### config.mk
export PLATFORM = ihp-sg13g2
export DESIGN_NAME = cpu_dbg_ctrl
export DESIGN_NICKNAME = d
export VERILOG_FILES = /design/src/rtl/cpu_dbg_ctrl.sv
export SDC_FILE = /design/constraint.sdc
export NUM_CORES = 1
export LEC_CHECK = 0
export ABC_AREA = 1
export BUFFER_PORTS_ARGS = -buffer_cell sg13g2_buf_4
export CAP_MARGIN = 15
export CORE_ASPECT_RATIO = 0.75
export CORE_UTILIZATION = 25
export DETAILED_ROUTE_END_ITERATION = 7
export SYNTH_ARGS = -nofsm -noshare
export SYNTH_HDL_FRONTEND = slang
export SYNTH_SLANG_ARGS = --single-unit
### constraint.sdc
create_clock -name clk -period 3 [get_ports clk]
set_clock_uncertainty 0.05 [all_clocks]
set_input_delay 0.45 -clock clk [delete_from_list [all_inputs] [get_ports clk]]
set_output_delay 0.45 -clock clk [all_outputs]
set_load 0.005 [all_outputs]
### src/rtl/cpu_dbg_ctrl.sv
// Run/halt/step sequencer and memory-dump scheduler for the single-cycle core's debug port.
// Optional feature: define CPU_DBG_CYCCNT_EN to build the enabled-cycle counter on cyc_cnt.
module cpu_dbg_ctrl #(
  parameter int AW     = 32,
  parameter int DW     = 32,
  parameter int LEN_W  = 16,
  parameter int RD_LAT = 1
) (
  input  logic             clk,
  input  logic             rst,
  input  logic             cmd_run,
  input  logic             cmd_step,
  input  logic             cmd_halt,
  input  logic             cmd_dump,
  input  logic             bp_en,
  input  logic [AW-1:0]    bp_addr,
  input  logic [AW-1:0]    pc,
  input  logic [1:0]       dump_sel,
  input  logic [AW-1:0]    dump_base,
  input  logic [LEN_W-1:0] dump_len,
  input  logic [DW-1:0]    rd_data,
  input  logic             dump_ready,
  output logic             cpu_en,
  output logic             debug,
  output logic [AW-1:0]    addr,
  output logic [1:0]       mem_sel,
  output logic [DW-1:0]    dump_data,
  output logic             dump_valid,
  output logic             dump_done,
  output logic             halted,
  output logic             bp_hit,
  output logic [31:0]      cyc_cnt
);

  localparam logic [1:0] LAT = 2'(RD_LAT);

  typedef enum logic [2:0] {
    S_HALT, S_RUN, S_STEP, S_DADDR, S_DWAIT, S_DOUT
  } state_t;

  state_t           state, state_nx;
  logic             skip_bp;
  logic [LEN_W-1:0] cnt;
  logic [1:0]       wait_cnt;

  logic bp_match, enter_run, clr_bp, set_bp;
  logic start_dump, zero_dump, capture, accept;

  // skip_bp lets a resume execute the instruction sitting on the breakpoint once.
  assign bp_match = bp_en && (pc == bp_addr) && !skip_bp;

  always_comb begin
    state_nx   = state;
    cpu_en     = 1'b0;
    enter_run  = 1'b0;
    clr_bp     = 1'b0;
    set_bp     = 1'b0;
    start_dump = 1'b0;
    zero_dump  = 1'b0;
    capture    = 1'b0;
    accept     = 1'b0;
    case (state)
      S_HALT: begin
        if (cmd_halt) begin
          state_nx = S_HALT;
        end else if (cmd_step) begin
          state_nx = S_STEP;
          clr_bp   = 1'b1;
        end else if (cmd_run) begin
          state_nx  = S_RUN;
          clr_bp    = 1'b1;
          enter_run = 1'b1;
        end else if (cmd_dump && dump_sel != 2'd3) begin
          if (dump_len == '0) begin
            zero_dump = 1'b1;
          end else begin
            start_dump = 1'b1;
            state_nx   = S_DADDR;
          end
        end
      end
      S_RUN: begin
        cpu_en = !bp_match && !cmd_halt;
        if (cmd_halt) begin
          state_nx = S_HALT;
        end else if (bp_match) begin
          state_nx = S_HALT;
          set_bp   = 1'b1;
        end
      end
      S_STEP: begin
        cpu_en   = 1'b1;
        state_nx = S_HALT;
      end
      S_DADDR: begin
        if (cmd_halt) begin
          state_nx = S_HALT;
        end else if (LAT == 2'd0) begin
          capture  = 1'b1;
          state_nx = S_DOUT;
        end else begin
          state_nx = S_DWAIT;
        end
      end
      S_DWAIT: begin
        if (cmd_halt) begin
          state_nx = S_HALT;
        end else if (wait_cnt >= LAT) begin
          capture  = 1'b1;
          state_nx = S_DOUT;
        end
      end
      S_DOUT: begin
        if (cmd_halt) begin
          state_nx = S_HALT;
        end else if (dump_ready) begin
          accept   = 1'b1;
          state_nx = (cnt == LEN_W'(1)) ? S_HALT : S_DADDR;
        end
      end
      default: state_nx = S_HALT;
    endcase
  end

  always_ff @(posedge clk) begin
    if (rst) begin
      state     <= S_HALT;
      skip_bp   <= 1'b0;
      cnt       <= '0;
      wait_cnt  <= '0;
      addr      <= '0;
      mem_sel   <= '0;
      dump_data <= '0;
      dump_done <= 1'b0;
      bp_hit    <= 1'b0;
    end else begin
      state     <= state_nx;
      dump_done <= zero_dump || (accept && cnt == LEN_W'(1));
      if (enter_run)
        skip_bp <= 1'b1;
      else if (state == S_RUN)
        skip_bp <= 1'b0;
      if (clr_bp)
        bp_hit <= 1'b0;
      else if (set_bp)
        bp_hit <= 1'b1;
      if (start_dump) begin
        mem_sel <= dump_sel;
        cnt     <= dump_len;
        addr    <= dump_base;
      end
      // wait_cnt counts cycles since addr last changed; DADDR is cycle 0.
      if (state == S_DADDR)
        wait_cnt <= 2'd1;
      else if (state == S_DWAIT)
        wait_cnt <= wait_cnt + 2'd1;
      if (capture)
        dump_data <= rd_data;
      if (accept) begin
        cnt  <= cnt - LEN_W'(1);
        addr <= addr + AW'(1);
      end
    end
  end

  assign dump_valid = (state == S_DOUT);
  assign debug      = (state == S_DADDR) || (state == S_DWAIT) || (state == S_DOUT);
  assign halted     = (state != S_RUN) && (state != S_STEP);

`ifdef CPU_DBG_CYCCNT_EN
  logic [31:0] cyc_q;
  always_ff @(posedge clk) begin
    if (rst || cmd_run)
      cyc_q <= '0;
    else if (cpu_en)
      cyc_q <= cyc_q + 32'd1;
  end
  assign cyc_cnt = cyc_q;
`else
  assign cyc_cnt = '0;
`endif

endmodule

After elaboration in Yosys (flattened, before gate mapping). Cells that the tools add are included. W data, S select, Z words.

Muxes and demuxes: 51. Reduce and logical (&&, ||, !) cells: 20. Eq/ne operators: 15. Div/mod/pow operators: 0. Add/sub/neg operators: 3. Bitwise logic cells: 0. Shift operators: 0. $lt $le $gt $ge: 1. $mul: 0.

Operators by type and width (number): $mux W32 (2); $mux W3 (12); $add A32 B1 Y32 const B (1); $eq A32 B32 Y1 (1); $mux W1 (32); $mux W16 (2); $eq A16 B1 Y1 const B (1); $logic_not A16 Y1 (1); $sub A16 B1 Y16 const B (1); $pmux W3 S5 (1); $ne A5 B5 Y1 const B (2); $ne A3 B3 Y1 const B (3); $eq A3 B2 Y1 const B (2); $eq A3 B3 Y1 const B (2); $logic_and A1 B1 Y1 (6); $reduce_bool A2 Y1 (3); $reduce_and A5 Y1 (1); $reduce_or A2 Y1 (2); $eq A3 B1 Y1 const B (1); $logic_not A1 Y1 (3); $logic_not A3 Y1 (1); $logic_or A1 B1 Y1 (3); $ne A3 B1 Y1 const B (1); $ne A3 B2 Y1 const B (1); other kinds (5) (5).

Memories: 0. Word-level logic and storage cells: 100. Bits of input ports: 154. Bits in latches: 0. Output and inout bits: 104. Bits in read-only memories: 0. Memory bits (writable): 0. Register bits after elaboration: 90.

Logic depth before layout (Yosys ltp). Gate-level depths: netlist of the first run.

Depth after elaboration: 9. Mapped depth: 24.

Worst setup path before layout of the first run. OpenSTA, ideal clock, no wires.

Path type: reg-to-reg. Start point: register addr[3]. End point: register addr[31]. Stages on the path, launching flop included: 18. Required time: 2.824 ns. Slack: 0.810 ns. Setup time: 0.126 ns. Data arrival time: 2.014 ns. Buffers on the path: 0. Clock period less this slack: 2.190 ns. Path through: dfrbpq_1 -> nand2_2 -> nor2b_2 -> nand4_1 -> nor3_2 -> nand4_1 -> nor3_2 -> nand4_1 -> nor3_2 -> nand4_1 -> nor3_2 -> nand3_1 -> nor3_2 -> nand2_2 -> nand2_1 -> nand3_1 -> nand2_2 -> a21oi_2.

Cells in the longest elaborated chain, start to end: 2.

RTL lines: start: declaration (RTL line 25) `output logic [AW-1:0] addr,`; start signal: assignment (RTL line 150) `addr <= dump_base;`; start signal: assignment (RTL line 161) `addr <= addr + AW'(1);`; $add A32 B1 Y32 (RTL line 161); $mux W32 (RTL line 159) `if (accept) begin`.

No other way between the ends. A chain may end at the register's enable or synchronous reset.

Final worst setup path of the first run. Ends and elaborated chain as after synthesis.

==> results.yml, run 1 <==
finish:
  final_layout_size_suffix_gt1_frac: 0.240
  multiInputGateArea_mm2: 0.00414
  register_area_mm2: 0.00441
  post-route-util: 0.384
  diodes: 0
  num-nets-final: 1215
  fillerInstances: 2418
  final_area_mm2: 0.0145
  area_growth_pct: 49.6
status:
  status: "finished, violations left"
  violations: "fanout limit"
detailed_routing:
  first_pass_iters: 4
  ant_nets: 0
  wl_per_cell_um: 25.3
  wl_um: 26900
  drtIter0Drc: 181
  vias_per_cell: 5.14
  drcViolationCount: 0
  vias: 5469
sta:
  fin_crit_ns: 2.63
  timing.final.max_slew_violations: 0
  relSlewSlack: 0.849
  setup_viol: 0
  hold_violations: 0
  rsz0062_at_grt: "false"
  drv_fanout: 1
  fmax_ghz: 0.381
  tightest_slew_ns: 0.378
  period_share: 0.875
  finalSetupTns_ns: 0
clock_tree:
  htreeDepth: 4
  clock_latency_ns: 0.30
  clk_pin_slew_ns: 0.03
  clock-sinks: 90
  cts_tree: "built"
  cts_inserted_buffers: 17
  post_cts_resize_count: 0
  cts_root_buf: "buf_8"
  max-clock-path-buffers: 2
floorplan:
  num_rows: 44
  dieArea_mm2: 0.0539
  coreArea_mm2: 0.0378
  taps: 0
  start_util: 0.257
  die_y_um: 206
  ios: 258
  die_w_um: 262
worst_setup_path:
  reg2regPathDepth: 18
  required_ns: 3.13
  r2r_slack_ns: 0.37
  path_class: "reg -> reg"
  cp.arrival_ns: 2.76
  end_kind: "flop"
  start_kind: "flop"
  r2r-start: "addr[3]"
  crit_fanout: 4
  r2r_end: "addr[31]"
min_path:
  worstHoldEndpoint: "dump_data[0]"
  min_path_cells: 2
  hold_path_class: "reg -> reg"
  hold_start: "dump_data[0]"
power:
  cellPowerDensity_mw_per_mm2: 219
  vdd_drop_max_v: 0.00233
  p_leak_nw: 1540
  totalPowerFinal_mw: 3.18
global_route:
  grt.total_usage: 0.0647
  grt_max_degree: 17
  antenna_found_initial: 0
  grt_pass1_vias: 5834
  overflow: 0
  grt_pass1_wl_um: 40200
place:
  place.detailed.hpwl_um: 22900
  gp_congestion: 0.540
  placed_cell_area_mm2: 0.0137
  portBuffers: 225
yosys:
  syn_area_per_cell_um2: 13.6
  syn-instance-count: 712
  yosysWarnings: 1
  ys_ff_latch: 90
  synth.distinct_cells: 32
  ys.flop_type: "dfrbpq_1"
  ys_seq_area_frac: 0.455
  syn_area_mm2: 0.00969
run:
  maxCapViolCount: 0
[synth_stat cells, types with 8 or more instances]
library cell | instances | share of area
a221oi_1 | 13 | 0.019
xnor2_1 | 14 | 0.021
nor3_1 | 18 | 0.017
nand2_1 | 52 | 0.039
dfrbpq_1 | 90 | 0.45
o21ai_1 | 66 | 0.062
nand3_1 | 22 | 0.021
xor2_1 | 8 | 0.012
a22oi_1 | 27 | 0.030
nor4_1 | 12 | 0.013
nand4_1 | 9 | 0.010
nand2b_1 | 21 | 0.020
inv_1 | 119 | 0.067
buf_1 | 63 | 0.047
nor2b_1 | 10 | 0.0094
nor2_1 | 46 | 0.034
a21oi_1 | 93 | 0.087
[power breakdown]
| group | switching (mW) | internal (mW) |
|---|---|---|
| clock network | 0.393 | 0.804 |
| registers | 0.0149 | 1.66 |
| logic | 0.142 | 0.164 |
[cells in the final DEF, fill, tap and decap left out, drive strengths merged, types with 11 or more instances in the layout]
master,instances
o21ai,66
nor2,46
nor4,12
inv,126
nand2b,21
a22oi,27
a221oi,13
tielo,32
buf,292
a21oi,94
nor2b,11
nand3,22
xnor2,14
tiehi,90
nor3,23
nand2,56
dfrbpq,90
[per-layer routing]
layer,share of wire,track usage,wire [um],vias to the layer above
Metal1,-,-,-,2994
Metal2,0.52,0.150,14000,2426
Metal3,0.47,0.112,12700,47
Metal4,0.0063,0.0000808,170,2
Metal5,0.00015,0,4,-
[critical path, cell delays in order (launching register included)]
cell and delay, ns:
dfrbpq_1 0.22, nand2_2 0.07, nor2b_2 0.06, nand4_1 0.20
nor3_2 0.15, nand4_1 0.22, nor3_2 0.14, nand4_1 0.12
buf_2 0.12, nor3_2 0.09, nand4_1 0.22, nor3_2 0.14
nand3_1 0.22, nor3_2 0.17, nand2_2 0.08, nand2_1 0.04
nand3_1 0.09, nand2_2 0.05, a21oi_2 0.04
[state kept, by name, indices dropped and copies added (netlist names)]
name	count
wait_cnt	2
dump_data	32
state	3
cnt	16
bp_hit	1
skip_bp	1
addr	32
mem_sel	2
dump_done	1
[through the flow]
| step | cells | hold WS, ns | worst slack [ns] |
|---|---|---|---|
| global placement | 1040 | 0.228 | 0.477 |
| floorplan | 832 | 0.219 | 0.810 |
| CTS | 1063 | 0.240 | 0.318 |
| finish | 1065 | 0.237 | 0.374 |
| detailed placement | 1040 | 0.231 | 0.326 |
| global route | 1065 | 0.246 | 0.0774 |
[cell families after synthesis]
kind of cell	after synthesis	synth area share
AO/OA/AOI/OAI	204	0.205
XOR/XNOR	22	0.0329
buffers and inverters	185	0.117
flip-flops	90	0.455
other	2	0.00150
AND/OR/NAND/NOR	209	0.189
[cell type report]
cell class | count | share of cell area
Clock inverter | 6 | 0.00225
Sequential cell | 90 | 0.304
Clock buffer | 17 | 0.0517
Inverter | 120 | 0.0452
Multi-Input combinational cell | 435 | 0.285
Timing Repair Buffer | 275 | 0.250
Tie cell | 122 | 0.0611
[timing repair]
action | CTS | global route
setup buffers | 0 | 2
hold buffers | 0 | 0
endpoints found under the setup margin | 0 | 1
[worst max path at each step]
stage          cells past startpoint       end  startpoint
6_report                          18  addr[31]     addr[3]
5_1_grt                           18  addr[31]     addr[3]
2_1_floorplan                     17  addr[31]     addr[3]
3_5_place_dp                      17  addr[31]     addr[3]
4_1_cts                           17  addr[31]     addr[3]
3_3_place_gp                      17  addr[31]     addr[3]
Power figures use the tool's default switching activity.
==> run 2, diff against run 1 <==
--- a/config.mk
+++ b/config.mk
@@ -10,6 +10,7 @@
 export CAP_MARGIN = 15
 export CORE_ASPECT_RATIO = 0.75
 export CORE_UTILIZATION = 25
+export CTS_BUF_LIST = sg13g2_buf_8
 export DETAILED_ROUTE_END_ITERATION = 7
 export SYNTH_ARGS = -nofsm -noshare
 export SYNTH_HDL_FRONTEND = slang
==> constraint.sdc (replaced) <==
create_clock -name clk -period 2.4 [get_ports clk]
set_clock_uncertainty 0.05 [all_clocks]
set_input_delay 0.36 -clock clk [delete_from_list [all_inputs] [get_ports clk]]
set_output_delay 0.36 -clock clk [all_outputs]
set_load 0.005 [all_outputs]
==> run 2 against run 1 <==
Against the previous run: the flow still finishes with violations (fanout limit); design area decreased by 1.4%; worst hold slack better by 0.0017 ns; flip-flop and latch count is the same; utilization is 0.54 points lower; largest cell class unchanged; highest routed layer unchanged.
==> results.yml, run 2 (synthesis gave the netlist of run 1 again) <==
status:
  status: "finished, violations left"
  violations: "fanout limit"
global_route:
  grt_pass1_vias: 5755
  antenna_found_initial: 0
  grt.total_usage: 0.0647
  overflow: 0
  grt_max_degree: 17
  grt_pass1_wl_um: 39800
min_path:
  min_path_cells: 2
  hold_start: "dump_data[1]"
  worstHoldEndpoint: "dump_data[1]"
  hold_path_class: "reg -> reg"
sta:
  drv_fanout: 1
  period_share: 0.986
  fmax_ghz: 0.423
  finalSetupTns_ns: 0
  rsz0062_at_grt: "true"
  timing.final.max_slew_violations: 0
  setup_viol: 0
  tightest_slew_ns: 0.265
  relSlewSlack: 0.894
  fin_crit_ns: 2.37
  hold_violations: 0
  whs_ns: 0.239
worst_setup_path:
  path_class: "reg -> reg"
  cp.arrival_ns: 2.43
  required_ns: 2.46
  r2r-start: "addr[3]"
  reg2regPathDepth: 18
  end_kind: "flop"
  r2r_slack_ns: 0.03
  start_kind: "flop"
  r2r_end: "addr[31]"
  crit_fanout: 4
detailed_routing:
  wl_per_cell_um: 24.8
  ant_nets: 0
  first_pass_iters: 4
  drtIter0Drc: 196
  routedLengthmetal2_um: 14000
  drcViolationCount: 0
  vias_per_cell: 5.02
  vias: 5432
  wl_um: 26900
  wl_metal3_um: 12700
  dr_wl_metal4_um: 203
clock_tree:
  cts_root_buf: "buf_8"
  clock-sinks: 90
  max-clock-path-buffers: 2
  hold_buffers: 0
  cts_inserted_buffers: 17
  clock_latency_ns: 0.23
  clk_pin_slew_ns: 0.03
  cts_tree: "built"
  htreeDepth: 4
finish:
  layout_common_cells: "buf_4, inv_1, a21oi_1, tiehi, dfrbpq_1"
  area_growth_pct: 47.5
  reg_top3: "addr (32), dump_data (32), cnt (16)"
  mostFrequentLayoutCell: "buf_4"
  diodes: 0
  final_area_mm2: 0.0143
  fillerInstances: 2489
  num-nets-final: 1233
  final_layout_size_suffix_gt1_frac: 0.242
floorplan:
  die_w_um: 262
  num_rows: 44
  ios: 258
  die_y_um: 206
  coreArea_mm2: 0.0378
  dieArea_mm2: 0.0539
  start_util: 0.257
  taps: 0
power:
  vdd_drop_max_v: 0.00296
  p_leak_nw: 1540
  cellPowerDensity_mw_per_mm2: 238
place:
  portBuffers: 225
  placed_cell_area_mm2: 0.0137
  place.detailed.hpwl_um: 22900
  gp_congestion: 0.531
run:
  maxCapViolCount: 0
-- run 2: routing by layer --
metal | vias up | share of wire | track usage
Metal1 | 3020 | - | -
Metal3 | 50 | 0.47 | 0.114
Metal2 | 2360 | 0.52 | 0.148
Metal4 | 2 | 0.0076 | 0.0000808
Metal5 | - | 0.00026 | 0
-- run 2: power breakdown --
group / switching, mW / internal (mW)
registers: 0.0179 / 2.07
clock network: 0.402 / 0.524
logic: 0.180 / 0.209
-- run 2: final cells by class --
class / count / area, um^2 / area share
flip-flops and latches: 90 / 4410 / 0.309
repair buffers: 293 / 3760 / 0.263
clock inverters: 6 / 32.7 / 0.00228
tie cells: 122 / 885 / 0.0619
clock buffers: 17 / 401 / 0.0280
inverters: 120 / 655 / 0.0458
multi-input cells: 435 / 4150 / 0.290
-- run 2: repair_timing --
item                       4_1_cts  5_1_grt
resized for setup                0        6
setup buffers                    0       14
setup endpoints to repair        0        8
-- run 2: worst max path at each step --
stage,start,to,slack [ns],cells past startpoint
final,addr[3],addr[31],0.03,18
after global routing,addr[3],addr[31],-0.16,18
after CTS,addr[0],addr[29],0.04,17
after detailed placement,addr[0],addr[29],0.05,17
after global placement,addr[3],addr[29],0.14,17
after floorplan,addr[3],addr[31],0.21,17
-- run 2: critical path: stages (launching register included) --
cell	delay, ns
dfrbpq_2	0.20
nand2_2	0.06
nor2b_2	0.06
nand4_1	0.21
nor3_2	0.16
nand4_1	0.11
buf_2	0.11
nor3_2	0.10
nand4_1	0.18
nor3_2	0.15
nand4_1	0.16
nor3_2	0.13
nand3_1	0.13
nor3_2	0.15
nand2_2	0.08
nand2_2	0.04
nand3_1	0.08
nand2_2	0.04
a21oi_2	0.04
-- run 2: metrics by stage --
stage / worst slack (ns) / total power [mW] / utilization / instances
after floorplan: 0.210 / 2.27 / - / 832
after global placement: 0.144 / 2.48 / 0.364 / 1046
after detailed placement: 0.0503 / 2.49 / 0.364 / 1046
after CTS: 0.0366 / 3.44 / 0.376 / 1069
after global routing: -0.155 / 3.54 / 0.379 / 1083
final: 0.0334 / 3.41 / 0.379 / 1083
==> run 3, diff against run 2 <==
--- a/config.mk
+++ b/config.mk
@@ -8,10 +8,13 @@
 export ABC_AREA = 1
 export BUFFER_PORTS_ARGS = -buffer_cell sg13g2_buf_4
 export CAP_MARGIN = 15
+export CELL_PAD_IN_SITES_DETAIL_PLACEMENT = 0
+export CELL_PAD_IN_SITES_GLOBAL_PLACEMENT = 2
 export CORE_ASPECT_RATIO = 0.75
 export CORE_UTILIZATION = 25
 export CTS_BUF_LIST = sg13g2_buf_8
 export DETAILED_ROUTE_END_ITERATION = 7
+export PLACE_DENSITY_LB_ADDON = 0.1
 export SYNTH_ARGS = -nofsm -noshare
 export SYNTH_HDL_FRONTEND = slang
 export SYNTH_SLANG_ARGS = --single-unit
==> run 3 against run 2 <==
Against the previous run: the flow still finishes with violations (fanout limit); maximum frequency is 2.4% higher; clock-buffer cell count stayed put; flip-flop and latch count stayed put; final cell count stayed put; largest cell class unchanged; global-route usage is 0.56 points higher; power is 0.19% higher; critical endpoint is now addr[27]; clock power is 1% higher.
==> results.yml, run 3 (synthesis gave the netlist of run 1 again) <==
sta:
  relSlewSlack: 0.871
  fin_crit_ns: 2.31
  timing.final.max_slew_violations: 0
  period_share: 0.963
  drv_fanout: 1
  rsz0062_at_grt: "true"
  setup_viol: 0
  hold_violations: 0
  fmax_ghz: 0.433
  finalWorstSetupSlack_ns: 0.0892
  tightest_slew_ns: 0.323
finish:
  layout_common_cells: "buf_4, inv_1, a21oi_1, tiehi, dfrbpq_1"
  diodes: 0
  num-nets-final: 1233
  mostFrequentLayoutCell: "buf_4"
  fillerInstances: 2532
  final_layout_size_suffix_gt1_frac: 0.247
  reg_top3: "addr (32), dump_data (32), cnt (16)"
  final_cells: 1083
  area_growth_pct: 47.7
floorplan:
  die_w_um: 262
  num_rows: 44
  ios: 258
  start_util: 0.257
  taps: 0
  dieArea_mm2: 0.0539
  coreArea_mm2: 0.0378
  die_y_um: 206
power:
  power_frac_seq: 0.612
  p_int_mw: 2.80
  p_comb_frac: 0.113
  pwr-share-clk: 0.274
  vdd_drop_max_v: 0.00419
  swShare: 0.178
  cellPowerDensity_mw_per_mm2: 238
  power_switching_mw: 0.606
  totalPowerFinal_mw: 3.41
  p_leak_nw: 1530
clock_tree:
  cts_inserted_buffers: 17
  max-clock-path-buffers: 2
  clk_pin_slew_ns: 0.03
  hold_buffers: 0
  cts_tree: "built"
  cts_root_buf: "buf_8"
  clock-sinks: 90
  clock_latency_ns: 0.24
  htreeDepth: 4
run:
  maxCapViolCount: 0
worst_setup_path:
  crit_buf_inv: 4
  end_kind: "flop"
  cp_top_family: "simple AND/OR/NAND/NOR gates"
  crit_fanout: 3
  start_kind: "flop"
  reg2regPathDepth: 18
  required_ns: 2.47
  cp.arrival_ns: 2.38
  path_depth: 18
  max_stage_delay_ns: 0.19
  cp_slowest_cell: "dfrbpq_2"
  worstPathCellList: "nand2_2 -> nor2b_2 -> nand4_1 -> nor3_2 -> nand4_1 -> buf_2 -> nor3_2 -> nand4_1 -> nor3_2 -> nand4_1 -> buf_2 -> nor3_2 -> nand3_1 -> buf_2 -> buf_1 -> xnor2_1 -> o21ai_1 -> a21oi_1"
  path_class: "reg -> reg"
global_route:
  grt.total_usage: 0.0703
  grt_pass1_wl_um: 42300
  grt_max_degree: 17
  grt_pass1_vias: 5922
  overflow: 0
  antenna_found_initial: 0
detailed_routing:
  vias: 5456
  vias_per_cell: 5.04
  first_pass_iters: 4
  drcViolationCount: 0
  ant_nets: 0
  wl_per_cell_um: 26.5
  wl_um: 28700
  drtIter0Drc: 192
min_path:
  hold_path_class: "reg -> reg"
  min_path_cells: 2
place:
  dp.cells: 1051
  place.detailed.hpwl_um: 24600
  pre_cts_ws_ns: 0.0443
  portBuffers: 225
  gp_congestion: 0.511
status:
  violations: "fanout limit"
  status: "finished, violations left"
-- run 3: cell types whose count changed in the layout (fill, tap and decap cells not counted) --
cell      delta
buf_2        +3
nor2_2       +1
dfrbpq_1     -1
buf_1        -3
inv_2        +1
inv_1        -1
nor2_1       -1
dfrbpq_2     +1
-- run 3: worst reg2reg max path: stages, from the launching register on --
cell and delay [ns]:
dfrbpq_2 0.19, nand2_2 0.05, nor2b_2 0.06, nand4_1 0.16, nor3_2 0.14, nand4_1 0.11
buf_2 0.12, nor3_2 0.09, nand4_1 0.16, nor3_2 0.11, nand4_1 0.11, buf_2 0.11
nor3_2 0.14, nand3_1 0.15, buf_2 0.12, buf_1 0.07, xnor2_1 0.10, o21ai_1 0.09
a21oi_1 0.07
-- run 3: timing repair --
item	CTS	global route
setup buffers	0	9
hold endpoints to repair	0	0
resized for setup	0	10
setup endpoints to repair	0	8
-- run 3: metal layers --
metal / part of all wire / wire [um] / track usage / vias to the layer above
Metal2: 0.54 / 15400 / 0.165 / 2407
Metal3: 0.46 / 13200 / 0.121 / 20
Metal1: - / - / - / 3029
Metal5: 0 / 0 / 0 / -
Metal4: 0.0036 / 104 / 0 / 0
-- run 3: power groups by stage --
stage	logic [mW]	registers, mW	clock network [mW]
2_1_floorplan	0.169	2.10	0
3_3_place_gp	0.382	2.11	0
3_5_place_dp	0.381	2.11	0
4_1_cts	0.383	2.09	0.984
5_1_grt	0.434	2.09	1.04
6_report	0.386	2.09	0.936
-- run 3: worst paths after layout --
kind / startpoint / end / slack (ns)
worst min register to register: dump_data[28] / dump_data[28] / 0.24
worst min-delay path: dump_data[28] / dump_data[28] / 0.24
worst max register to register: addr[3] / addr[27] / 0.09
worst max-delay path: addr[3] / addr[27] / 0.09
-- run 3: cell type report --
type                    count  area, um^2  share of cell area
repair buffers            293        3770               0.263
clock inverters             6        32.7             0.00228
multi-input cells         435        4150               0.290
inverters                 120         657              0.0459
flip-flops and latches     90        4420               0.309
tie cells                 122         885              0.0619
clock buffers              17         401              0.0280
-- run 3: metrics by stage --
step | setup TNS [ns] | hold slack [ns] | area [um^2] | utilization
floorplan | 0 | 0.219 | 10600 | -
global route | -0.579 | 0.216 | 14300 | 0.379
detailed placement | 0 | 0.231 | 13800 | 0.365
finish | 0 | 0.237 | 14300 | 0.379
CTS | 0 | 0.213 | 14200 | 0.377
global placement | 0 | 0.229 | 13800 | 0.365
